$ cat config.mk
export PLATFORM = ihp-sg13g2
export DESIGN_NAME = axis_1553_decoder
export DESIGN_NICKNAME = d
export VERILOG_FILES = /design/src/rtl/axis_1553_decoder.sv
export SDC_FILE = /design/constraint.sdc
export NUM_CORES = 1
export LEC_CHECK = 0
export ABC_AREA = 0
export BUFFER_PORTS_ARGS = -buffer_cell sg13g2_buf_4
export CELL_PAD_IN_SITES_DETAIL_PLACEMENT = 1
export CELL_PAD_IN_SITES_GLOBAL_PLACEMENT = 1
export CORE_UTILIZATION = 52
export CTS_CLUSTER_DIAMETER = 60
export DETAILED_ROUTE_END_ITERATION = 6
export GPL_ROUTABILITY_DRIVEN = 0
export PLACE_DENSITY = 0.87
export SLEW_MARGIN = 20
export SYNTH_ARGS = -nofsm -noshare
export SYNTH_HDL_FRONTEND = slang
export SYNTH_SLANG_ARGS = --single-unit
export TNS_END_PERCENT = 50
$ cat constraint.sdc
create_clock -name aclk -period 2.8 [get_ports aclk]
set_clock_uncertainty 0.05 [all_clocks]
set_input_delay 0.14 -clock aclk [delete_from_list [all_inputs] [get_ports aclk]]
set_output_delay 0.14 -clock aclk [all_outputs]
set_load 0.01 [all_outputs]
$ cat src/rtl/axis_1553_decoder.sv
// MIL-STD-1553 Manchester receive decoder with an AXI-Stream master output.
// Samples diff through a two-flop synchronizer, qualifies the 3-bit-time sync,
// recovers 16 data bits plus parity on fixed timing from the sync transition,
// and presents each word with its sync type and parity status in tuser.
module axis_1553_decoder #(
  parameter int clock_speed = 16000000
) (
  input  logic        aclk,
  input  logic        arstn,
  input  logic [1:0]  diff,
  output logic [15:0] m_axis_tdata,
  output logic        m_axis_tvalid,
  input  logic        m_axis_tready,
  output logic [7:0]  m_axis_tuser,
  output logic        rx_err,
  output logic        rx_overflow
);

  function automatic int clogb2(input int unsigned value);
    int unsigned v;
    int unsigned r;
    v = value - 1;
    r = 0;
    while (v != 0) begin
      r++;
      v = v >> 1;
    end
    return int'(r);
  endfunction

  localparam int SPB = clock_speed / 1000000;
  localparam int CW  = clogb2(20 * SPB) + 1;

  localparam logic [CW-1:0] RUN_MIN    = CW'(3 * SPB / 2 - SPB / 4);
  localparam logic [CW-1:0] RUN_MAX    = CW'(3 * SPB / 2 + SPB / 4);
  localparam logic [CW-1:0] TAIL_MAX   = CW'(SPB / 2);
  localparam logic [CW-1:0] SYNC2_LAST = CW'(3 * SPB / 2 - 1);
  localparam logic [CW-1:0] PH_FIRST   = CW'(SPB / 4);
  localparam logic [CW-1:0] PH_SECOND  = CW'(3 * SPB / 4);
  localparam logic [CW-1:0] PH_LAST    = CW'(SPB - 1);

  typedef enum logic [2:0] {
    IDLE,
    SYNC1,
    SYNC2,
    BITS,
    CHECK
  } state_t;

  logic [1:0]    sync_q1, sync_q2;
  state_t        state, state_n;
  logic [CW-1:0] cnt, cnt_n;
  logic [4:0]    bit_k, bit_k_n;
  logic          first_hi, first_hi_n;
  logic          half_hi, half_hi_n;
  logic [16:0]   shreg, shreg_n;
  logic          err_n;
  logic          word_done;
  logic          load_word;
  logic          ovf_n;
  logic          lvl_ok;
  logic          lvl_hi;

  // Two-flop synchronizer for the asynchronous line receiver output.
  always_ff @(posedge aclk) begin
    if (!arstn) begin
      sync_q1 <= '0;
      sync_q2 <= '0;
    end else begin
      sync_q1 <= diff;
      sync_q2 <= sync_q1;
    end
  end

  assign lvl_ok = (sync_q2 == 2'b01) || (sync_q2 == 2'b10);
  assign lvl_hi = (sync_q2 == 2'b01);

  // Decoder state and working registers.
  always_ff @(posedge aclk) begin
    if (!arstn) begin
      state    <= IDLE;
      cnt      <= '0;
      bit_k    <= '0;
      first_hi <= 1'b0;
      half_hi  <= 1'b0;
      shreg    <= '0;
    end else begin
      state    <= state_n;
      cnt      <= cnt_n;
      bit_k    <= bit_k_n;
      first_hi <= first_hi_n;
      half_hi  <= half_hi_n;
      shreg    <= shreg_n;
    end
  end

  // Next-state logic. cnt is the sync run length in SYNC1, the offset from the
  // sync transition in SYNC2, and the sample phase within the current bit in BITS.
  always_comb begin
    state_n    = state;
    cnt_n      = cnt;
    bit_k_n    = bit_k;
    first_hi_n = first_hi;
    half_hi_n  = half_hi;
    shreg_n    = shreg;
    err_n      = 1'b0;
    word_done  = 1'b0;
    unique case (state)
      IDLE: begin
        if (lvl_ok) begin
          state_n    = SYNC1;
          cnt_n      = CW'(1);
          first_hi_n = lvl_hi;
        end
      end
      SYNC1: begin
        if (!lvl_ok) begin
          // A short run ending in idle is the tail of the previous word's last
          // half-bit (the decoder returns to IDLE before the line does), not a sync.
          state_n = IDLE;
          err_n   = (cnt >= TAIL_MAX);
        end else if (lvl_hi == first_hi) begin
          if (cnt == RUN_MAX) begin
            state_n = IDLE;
            err_n   = 1'b1;
          end else begin
            cnt_n = cnt + CW'(1);
          end
        end else if ((cnt >= RUN_MIN) && (cnt <= RUN_MAX)) begin
          state_n = SYNC2;
          cnt_n   = CW'(1);
        end else begin
          state_n = IDLE;
          err_n   = 1'b1;
        end
      end
      SYNC2: begin
        if (cnt == SYNC2_LAST) begin
          state_n = BITS;
          cnt_n   = '0;
          bit_k_n = '0;
        end else begin
          cnt_n = cnt + CW'(1);
        end
      end
      BITS: begin
        if (cnt == PH_LAST) begin
          cnt_n   = '0;
          bit_k_n = bit_k + 5'd1;
        end else begin
          cnt_n = cnt + CW'(1);
        end
        if (cnt == PH_FIRST) begin
          if (!lvl_ok) begin
            state_n = IDLE;
            err_n   = 1'b1;
          end else begin
            half_hi_n = lvl_hi;
          end
        end
        if (cnt == PH_SECOND) begin
          if (!lvl_ok || (lvl_hi == half_hi)) begin
            state_n = IDLE;
            err_n   = 1'b1;
          end else begin
            shreg_n = {shreg[15:0], lvl_hi};
            if (bit_k == 5'd16) begin
              state_n = CHECK;
            end
          end
        end
      end
      CHECK: begin
        state_n   = IDLE;
        word_done = 1'b1;
      end
      default: begin
        state_n = IDLE;
      end
    endcase
  end

  // A finished word may load when the register is empty or draining this cycle.
  always_comb begin
    load_word = word_done && (!m_axis_tvalid || m_axis_tready);
    ovf_n     = word_done && !load_word;
  end

  // AXI-Stream output register and status pulses.
  always_ff @(posedge aclk) begin
    if (!arstn) begin
      m_axis_tdata  <= '0;
      m_axis_tuser  <= '0;
      m_axis_tvalid <= 1'b0;
      rx_err        <= 1'b0;
      rx_overflow   <= 1'b0;
    end else begin
      rx_err      <= err_n;
      rx_overflow <= ovf_n;
      if (load_word) begin
        m_axis_tdata  <= shreg[16:1];
        m_axis_tuser  <= {(first_hi ? 3'b010 : 3'b100), 4'b0000, ~^shreg};
        m_axis_tvalid <= 1'b1;
      end else if (m_axis_tvalid && m_axis_tready) begin
        m_axis_tvalid <= 1'b0;
      end
    end
  end

endmodule

==> results of run 1 <==
==> through the flow <==
stage	utilization (%)	cell area (sq um)	power [mW]
6_report	62.5	7630	1.99
5_1_grt	62.5	7630	2.05
4_1_cts	62.5	7630	2.00
3_5_place_dp	58.7	7160	1.31
3_3_place_gp	58.7	7160	1.31
2_1_floorplan	-	6970	1.29
==> registers in the layout, summed over array words and instances (netlist names), 2 cells and up <==
| register | count |
|---|---|
| m_axis_tdata | 16 |
| sync_q1 | 2 |
| shreg | 17 |
| m_axis_tuser | 3 |
| cnt | 10 |
| sync_q2 | 2 |
| state | 3 |
| bit_k | 5 |
==> cells in the final DEF (no fill, tap or decap), drive strengths merged, types with 6 or more instances in the layout <==
master / netlist / final
buf: 27 / 69
dfrbpq: 63 / 63
tiehi: 1 / 63
nand2: 40 / 40
a21oi: 35 / 35
and2: 27 / 27
nor2: 23 / 23
nand2b: 22 / 22
mux2: 19 / 19
xnor2: 17 / 17
o21ai: 17 / 17
inv: 12 / 13
nor3: 13 / 13
nor4: 11 / 11
a22oi: 10 / 10
nand3: 8 / 8
a21o: 7 / 7
nor2b: 7 / 7
nand4: 6 / 6
==> power breakdown <==
group | internal [mW] | total, mW | switching (mW)
Combinational | 0.0231 | 0.0744 | 0.0512
Clock | 0.431 | 0.690 | 0.259
Sequential | 1.22 | 1.23 | 0.00485
==> layer usage <==
metal | up-vias | GRT usage (%) | part of all wire (%)
Metal5 | - | 0 | 0
Metal4 | 0 | 0.0858 | 4.2
Metal3 | 97 | 11.5 | 37
Metal2 | 1426 | 24.5 | 58
Metal1 | 1540 | - | -
==> worst reg2reg max path: cells and delay by family, from the launching register on <==
kind,cells,stage delay (ps)
simple gates,5,1250
flops,1,220
compound gates,1,90
buf+inv,3,470
==> how the worst min path moves through the flow <==
| stage | endpoint | slack (ps) | cells after the start | start |
|---|---|---|---|---|
| after global routing | sync_q2[1] | 220 | 1 | sync_q1[1] |
| final | sync_q2[1] | 210 | 1 | sync_q1[1] |
| after CTS | sync_q2[1] | 220 | 1 | sync_q1[1] |
| after detailed placement | sync_q2[1] | 210 | 1 | sync_q1[1] |
| after global placement | sync_q2[0] | 200 | 1 | sync_q1[0] |
| after floorplan | sync_q1[0] | 180 | 1 | diff[0] |
==> final cells by class <==
class | count | area, sq um
clock inverter | 1 | 5.44
sequential | 63 | 3090
fill | 835 | 4580
inverter | 12 | 65.3
tie | 68 | 494
multi-input combinational | 285 | 2950
timing repair buffer | 56 | 633
clock buffer | 17 | 392
==> cell families after synthesis <==
group / count (synthesis) / share of synthesized area, %
other cells: 2 / 0.224
mux: 19 / 5.31
flops: 63 / 47.5
buf+inv: 40 / 6.79
simple gates: 171 / 23.8
xor+xnor: 22 / 4.92
compound gates: 73 / 11.4
==> what timing repair did <==
item,CTS,global route
hold buffers,4,0
endpoints found under the hold margin,6,0
endpoints found under the setup margin,0,0
==> flow_metrics.tcl, run 1 <==
set metrics [dict create \
    status "finished with violations" \
    violations "fanout limit" \
    metal2Wirelength_um 7560 \
    timing.reg2reg.worst_path_depth 9 \
    dominantRegCellSynth "dfrbpq_1" \
    drv.max_cap_violation_count 0 \
    ir_worst_vdd_v 0.00813 \
    synth_most_common_cell "dfrbpq_1" \
    hold_path.class "flop to flop" \
    initial_core_util_pct 53.2 \
    postSynthRegisterBits 63 \
    grtUsageTotal_pct 8.62 \
    synth_area_sq_mm 0.00649 \
    crit_fanout 8 \
    type_of_destination_of_the_critical_path "flop" \
    num_vias 3063 \
    critPathKind "flop to flop" \
    io_buffer_count 26 \
    path_depth 9 \
    pins_over_their_fanout_limit 1 \
    cp_num_buf_inv 3 \
    post_cts_resized 0 \
    finalSetupViolCount 0 \
    report.final.slew_viol_count 0 \
    dpl.hpwl_um 9480 \
    grt_pass1_wl_um 21000 \
    timing.critical_path.from_type "flop" \
    timing.final.crit_period_ps 2200 \
    number_of_setup_buffers_added_after_cts 0 \
    static-leakage-power_nw 268 \
    cts_root_buffer "buf_4" \
    synthTopCellsByArea "dfrbpq_1 48%, mux2_1 5.3%, a21oi_1 4.6%, nand2_1 4.5%, xnor2_1 3.8%" \
    hold-worst-slack_ps 212 \
    avgSynthCellArea_sq_um 16.6 \
    timing.critical_path.cells "or4_2 -> or2_2 -> nor4_2 -> and4_1 -> buf_1 -> buf_1 -> buf_1 -> nand2_1 -> a21oi_1" \
    yosysWarnings 1 \
    critical_path.reg2reg.endpoint "shreg[16]" \
    metal4RoutedLength_um 549 \
    design.final.nets 508 \
    synth_common_cells "63 x dfrbpq_1, 40 x nand2_1, 33 x a21oi_1, 27 x and2_1, 23 x nor2_1" \
    diodes 0 \
    wl_per_cell_um 25.7 \
    flow.area_growth_from_synthesis_pct 17.5 \
    place_inst 480 \
    finalSetupTns_ps 0 \
    floorplan.die_area_sq_mm 0.0215 \
    core_outline_area_sq_mm 0.0122 \
    worst_setup_path_startpoint "cnt[6]" \
    final-hold-violation-count 0 \
    routed_wirelength_um 12900 \
    clk_transition_reported_paths_ps 30 \
    crit_top_cell "buf_1" \
    die_width_um 147 \
    ant_nets 0 \
    post_layout_worst_setup_margin_ps 599 \
    drt_pass1_iterations 4 \
    via_per_inst 6.10 \
    p_per_area_mw_per_mm2 261 \
    worst-r2r-setup-slack_ps 600 \
    well_tap_count 0 \
    synth_top_area_share_pct 47.5 \
    number_of_global_route_vias_before_repair 3128 \
    die_h_um 147 \
    htree_levels 4 \
    worstMarginPinSlew_ps 470 \
    place_ws_ps 666 \
    io-pin-count 32 \
    drt_iter0_drc 198 \
    worstSetupEndpoint "shreg[16]" \
    synth_area_leader_cell "dfrbpq_1" \
    grt_setup_unrepaired "no" \
    timing.critical_path.max_delay_family "simple AND/OR/NAND/NOR gates" \
    slowest_delay_ps 360 \
    grt_antenna_before_repair 0 \
    critical_path.reg2reg.startpoint "cnt[6]" \
    grt.overflow.total 0 \
    syn_inst 390 \
    worst-endpoint-arrival_ps 2340 \
    tritoncts.num_buffers 17 \
    clock-sinks 63 \
    max-clock-path-buffers 2 \
    metal3_wirelength_um 4820 \
    cp.required_ps 2940 \
    remaining_drc_errors 0 \
    drive_gt1_share_pct 10.4 \
    share_of_the_cycle_needed_by_the_critical_path_after_routing_pct 78.6 \
    row_count 29 \
    clk-insertion-delay-late_ps 330 \
    instances_no_fill 502 \
    tritoncts "done" \
    slowest_stage "nor4_2" \
    grt_max_degree 17 \
    max_slew_margin_pct 81.3 \
    synth_cell_types 36 \
    seq_area_frac_synth_pct 47.5 \
    fmax_mhz 454 \
]
Note: power is estimated with default switching activity, not from simulation.
==> run 2, diff against run 1 <==
- CORE_UTILIZATION: 52 -> 44
- PLACE_DENSITY: 0.87 -> 0.78
- clock period: 2.8 -> 1.8 ns (I/O delays scaled with it)
==> flow_metrics.tcl, run 2 (same netlist as run 1, synthesis figures left out) <==
set metrics [dict create \
    status "finished with violations" \
    violations "fanout limit" \
    core_outline_area_sq_mm 0.0142 \
    stdcell_area_sq_mm 0.00768 \
    pins_over_their_fanout_limit 1 \
    cts_root_buffer "buf_4" \
    die_h_um 156 \
    hold_path_end "cnt[7]" \
    top_layer "Metal4" \
    timing.critical_path.from_type "flop" \
    cp.required_ps 1950 \
    worst-endpoint-arrival_ps 1830 \
    worstMarginPinSlew_ps 357 \
    row_count 31 \
    placedInstanceArea_sq_mm 0.00721 \
    final-hold-violation-count 0 \
    number_of_global_route_vias_before_repair 3155 \
    grt_antenna_before_repair 0 \
    metal4RoutedLength_um 149 \
    slowest_delay_ps 300 \
    num_vias 2893 \
    type_of_destination_of_the_critical_path "flop" \
    drt_pass1_iterations 4 \
    grt_max_degree 17 \
    diodes 0 \
    max-clock-path-buffers 2 \
    share_of_the_cycle_needed_by_the_critical_path_after_routing_pct 93.3 \
    drt_iter0_drc 169 \
    via_per_inst 5.69 \
    io-pin-count 32 \
    initial_core_util_pct 45.8 \
    routed_wirelength_um 12000 \
    design.final.nets 514 \
    finalSetupTns_ps 0 \
    power.total_mw 3.09 \
    hold_path.class "primary input to flop" \
    ir_worst_vdd_v 0.00459 \
    dpl.hpwl_um 9150 \
    io_buffer_count 26 \
    hold-path-cell-count 5 \
    drive_gt1_share_pct 10.4 \
    tritoncts "done" \
    slowest_stage "or4_2" \
    largest_reg_flops 17 \
    static-leakage-power_nw 391 \
    tritoncts.num_buffers 17 \
    htree_levels 4 \
    clk-insertion-delay-late_ps 330 \
    clk_transition_reported_paths_ps 30 \
    remaining_drc_errors 0 \
    hold_path_startpoint "arstn" \
    layout_common_cells "63 x dfrbpq_1, 63 x tiehi, 40 x nand2_1, 33 x a21oi_1, 31 x buf_1" \
    flow.area_growth_from_synthesis_pct 18.3 \
    worst-r2r-setup-slack_ps 120 \
    register_bank_with_the_most_flops "shreg" \
    grt.overflow.total 0 \
    wl_per_cell_um 23.6 \
    floorplan.die_area_sq_mm 0.0245 \
    timing.final.crit_period_ps 1680 \
    well_tap_count 0 \
    critPathKind "flop to flop" \
    drv.max_cap_violation_count 0 \
    critical_path.reg2reg.endpoint "shreg[15]" \
    timing.reg2reg.worst_path_depth 8 \
    ant_nets 0 \
    metal3_wirelength_um 4800 \
    critical_path.reg2reg.startpoint "cnt[6]" \
    max_slew_margin_pct 85.8 \
    crit_fanout 8 \
    p_per_area_mw_per_mm2 402 \
    die_width_um 156 \
    clock-sinks 63 \
    grt_pass1_wl_um 20100 \
    report.final.slew_viol_count 0 \
    timing.critical_path.cells "or4_2 -> or2_2 -> nor4_2 -> and4_1 -> buf_8 -> buf_1 -> nand2b_1 -> a21oi_1" \
    fmax_mhz 595 \
    largest_regs "shreg (17), m_axis_tdata (16), cnt (10)" \
    grtUsageTotal_pct 7.17 \
    post-route-util_pct 54.2 \
    finalSetupViolCount 0 \
    metal2Wirelength_um 7020 \
]
## run 2: worst max-delay path by stage
stage | cells after the start | start | endpoint | slack (ps)
finish | 8 | cnt[6] | shreg[15] | 120
CTS | 8 | sync_q2[0] | cnt[1] | 30
detailed placement | 8 | sync_q2[0] | cnt[1] | 40
global route | 9 | sync_q2[0] | cnt[1] | -20
floorplan | 8 | cnt[6] | shreg[5] | 250
global placement | 8 | sync_q2[0] | cnt[1] | 100
## run 2: layout make-up
class | instances | area [sq um]
Fill cell | 975 | 6500
Timing Repair Buffer | 62 | 684
Clock buffer | 17 | 392
Clock inverter | 1 | 5.44
Tie cell | 68 | 494
Sequential cell | 63 | 3090
Inverter | 12 | 65.3
Multi-Input combinational cell | 285 | 2950
## run 2: timing repair
action / in CTS / in global routing
setup buffers: 0 / 2
hold buffers: 3 / 0
hold endpoints to repair: 4 / 0
setup endpoints to repair: 0 / 9
resized for setup: 0 / 0
## run 2: through the flow
stage               setup slack (ps)  cells  hold slack [ps]
global route                   -18.9    508             19.1
detailed placement              41.5    485              197
floorplan                        250    456              131
finish                           120    508             16.9
global placement                 103    485              197
CTS                             33.3    506             4.57
## run 2: power breakdown
part / switching (mW) / internal [mW] / total (mW)
clock network: 0.390 / 0.670 / 1.06
logic: 0.0764 / 0.0368 / 0.113
registers: 0.00715 / 1.90 / 1.91
## run 2: worst max-delay path, delay by kind of cell, from the launching register on
family                 cells  cell delay, ps
and+or+nand+nor            5             970
AOI/OAI and AO/OA          1              70
buffers and inverters      2             260
DFF                        1             220
## run 2: per-layer routing
layer,vias to the layer above,GRT usage [%]
Metal1,1554,-
Metal2,1310,19.0
Metal3,29,10.6
Metal4,0,0
Metal5,-,0
==> run 3, diff against run 2 <==
--- a/config.mk
+++ b/config.mk
@@ -7,3 +7,3 @@
 export LEC_CHECK = 0
-export ABC_AREA = 0
+export ABC_AREA = 1
 export BUFFER_PORTS_ARGS = -buffer_cell sg13g2_buf_4
@@ -11,3 +11,3 @@
 export CELL_PAD_IN_SITES_GLOBAL_PLACEMENT = 1
-export CORE_UTILIZATION = 44
+export CORE_UTILIZATION = 42
 export CTS_CLUSTER_DIAMETER = 60
@@ -15,3 +15,3 @@
 export GPL_ROUTABILITY_DRIVEN = 0
-export PLACE_DENSITY = 0.78
+export PLACE_DENSITY = 0.77
 export SLEW_MARGIN = 20
==> constraint.sdc (replaced) <==
create_clock -name aclk -period 1.8 [get_ports aclk]
set_clock_uncertainty 0.05 [all_clocks]
set_input_delay 0 -clock aclk [delete_from_list [all_inputs] [get_ports aclk]]
set_output_delay 0 -clock aclk [all_outputs]
set_load 0.01 [all_outputs]
==> flow_metrics.tcl, run 3 <==
set metrics [dict create \
    status "finished with violations" \
    violations "fanout limit" \
    num_vias 2702 \
    timing.final.crit_period_ps 1560 \
    post-route-util_pct 52.4 \
    syn_inst 394 \
    yosysWarnings 1 \
    die_h_um 155 \
    timing.critical_path.cells "nand3_1 -> nor2_1 -> nand2_1 -> nand2_1 -> nand2_1 -> nand2_1 -> nand2_1 -> nand2_2 -> nand2_2 -> buf_2 -> nor2b_1 -> nor2_1 -> nor2_1" \
    finalSetupTns_ps 0 \
    seq_area_frac_synth_pct 51.0 \
    floorplan.die_area_sq_mm 0.0240 \
    grt.overflow.total 0 \
    instances_no_fill 515 \
    max-clock-path-buffers 2 \
    fmax_mhz 640 \
    switching_share_pct 15.9 \
    ant_nets 0 \
    cts_root_buffer "buf_4" \
    p_sw_mw 0.499 \
    post_layout_worst_setup_margin_ps 238 \
    pins_over_their_fanout_limit 1 \
    worstMarginPinSlew_ps 293 \
    synth_area_sq_mm 0.00605 \
    drt_pass1_iterations 4 \
    place_ws_ps 274 \
    hold_path_startpoint "diff[0]" \
    post_cts_resized 0 \
    seq_power_share_pct 61.8 \
    largest_reg_flops 17 \
    type_of_destination_of_the_critical_path "flop" \
    multi_input_area_sq_mm 0.00243 \
    timing.critical_path.from_type "flop" \
    remaining_drc_errors 0 \
    wl_per_cell_um 21.3 \
    cp.required_ps 1960 \
    crit_top_cell "nand2_1" \
    via_per_inst 5.25 \
    worst-endpoint-arrival_ps 1720 \
    slowest_delay_ps 300 \
    flow.area_growth_from_synthesis_pct 21.3 \
    finalSetupViolCount 0 \
    worst_setup_path_startpoint "cnt[3]" \
    synth_top_area_share_pct 51.0 \
    tritoncts.num_buffers 17 \
    clk-insertion-delay-late_ps 330 \
    row_count 31 \
    core_outline_area_sq_mm 0.0140 \
    clock-sinks 63 \
    io_buffer_count 26 \
    cell_internal_pwr_mw 2.63 \
    final-hold-violation-count 0 \
    htree_levels 4 \
    dominantRegCellSynth "dfrbpq_1" \
    slowest_stage "dfrbpq_1" \
    critical_path.reg2reg.startpoint "cnt[3]" \
    p_clk_share_pct 33.8 \
    routed_wirelength_um 11000 \
    synthTopCellsByArea "dfrbpq_1 51%, a21oi_1 6.6%, o21ai_1 6.0%, nand2_1 5.6%, inv_1 4.2%" \
    synth_compound_area_share_pct 16.0 \
    main_combinational_cell_family_by_area_after_synthesis "simple AND/OR/NAND/NOR gates" \
    postSynthRegisterBits 63 \
    drive_gt1_share_pct 14.8 \
    tritoncts "done" \
    die_width_um 155 \
    p_per_area_mw_per_mm2 426 \
    synth_area_leader_cell "dfrbpq_1" \
    io-pin-count 32 \
    static-leakage-power_nw 400 \
    grtUsageTotal_pct 6.65 \
    share_of_the_cycle_needed_by_the_critical_path_after_routing_pct 86.8 \
    clk_transition_reported_paths_ps 30 \
    grt_setup_unrepaired "no" \
    well_tap_count 0 \
    avgSynthCellArea_sq_um 15.4 \
    power.total_mw 3.13 \
    register_area_sq_mm 0.00309 \
    synth_cell_types 29 \
    diodes 0 \
    initial_core_util_pct 43.2 \
    max_slew_margin_pct 88.3 \
    hold-worst-slack_ps 147 \
    placedInstanceArea_sq_mm 0.00687 \
    register_bank_with_the_most_flops "shreg" \
    nFillCells 998 \
    dpl.hpwl_um 8590 \
    layout_common_cells "63 x dfrbpq_1, 63 x tiehi, 48 x inv_1, 47 x nand2_1, 44 x a21oi_1" \
    post_synth_mux_area_share_pct 0 \
    design.final.nets 521 \
    grt_max_degree 17 \
    largest_regs "shreg (17), m_axis_tdata (16), cnt (10)" \
    stdcell_area_sq_mm 0.00734 \
    comb_power_share_pct 4.4 \
    synth_most_common_cell "dfrbpq_1" \
    report.final.slew_viol_count 0 \
    place_inst 493 \
    number_of_global_route_vias_before_repair 2984 \
    grt_antenna_before_repair 0 \
    synth_xor_area_share_pct 4.56 \
    post_synth_and_or_nand_nor_area_fraction_pct 19.6 \
    grt_pass1_wl_um 18200 \
    ir_worst_vdd_v 0.00392 \
    synth_common_cells "63 x dfrbpq_1, 47 x inv_1, 47 x nand2_1, 44 x a21oi_1, 40 x o21ai_1" \
    hold_path.class "primary input to flop" \
    drt_iter0_drc 109 \
    crit_fanout 8 \
    critPathKind "flop to flop" \
    drv.max_cap_violation_count 0 \
]
==> run 3: final cells by class <==
type	count	share of cell area [%]
flip-flops and latches	63	42.1
repair buffers	56	8.66
clock buffers	17	5.34
multi-input cells	258	33.1
clock inverters	1	0.0742
inverters	52	4.03
tie cells	68	6.73
==> run 3: logic make-up (layout without fill, tap and decap cells) <==
| family | after synthesis | count (layout) |
|---|---|---|
| buf+inv | 71 | 126 |
| other cells | 2 | 68 |
| compound gates | 98 | 98 |
| xor+xnor | 19 | 19 |
| simple gates | 141 | 141 |
| flops | 63 | 63 |
==> run 3: metal layers <==
layer | vias to the layer above | track usage, % | wire [um]
Metal1 | 1505 | - | -
Metal2 | 1159 | 17.4 | 6170
Metal3 | 38 | 10.1 | 4560
Metal4 | 0 | 0 | 249
Metal5 | - | 0 | 0
==> run 3: final timing paths <==
path           endpoint  slack (ps)  cells past startpoint
max              cnt[8]         240                     13
min          sync_q1[0]         150                      4
max reg2reg      cnt[8]         240                     13
min reg2reg  sync_q2[0]         210                      2
==> run 3: worst max-delay path: cells and delay by family (launching register included) <==
family,cells,cell delay (ps)
buffers and inverters,1,140
and+or+nand+nor,12,950
DFF,1,300
==> run 3: what timing repair did <==
action	4_1_cts	5_1_grt
hold buffers	4	0
hold endpoints to repair	26	0
setup buffers	0	0
==> run 3: power by group through the flow <==
stage | Combinational [mW] | Sequential (mW) | Clock [mW]
2_1_floorplan | 0.0992 | 1.95 | 0
3_3_place_gp | 0.125 | 1.95 | 0
3_5_place_dp | 0.128 | 1.95 | 0
4_1_cts | 0.135 | 1.93 | 1.09
5_1_grt | 0.158 | 1.93 | 1.15
6_report | 0.137 | 1.93 | 1.06
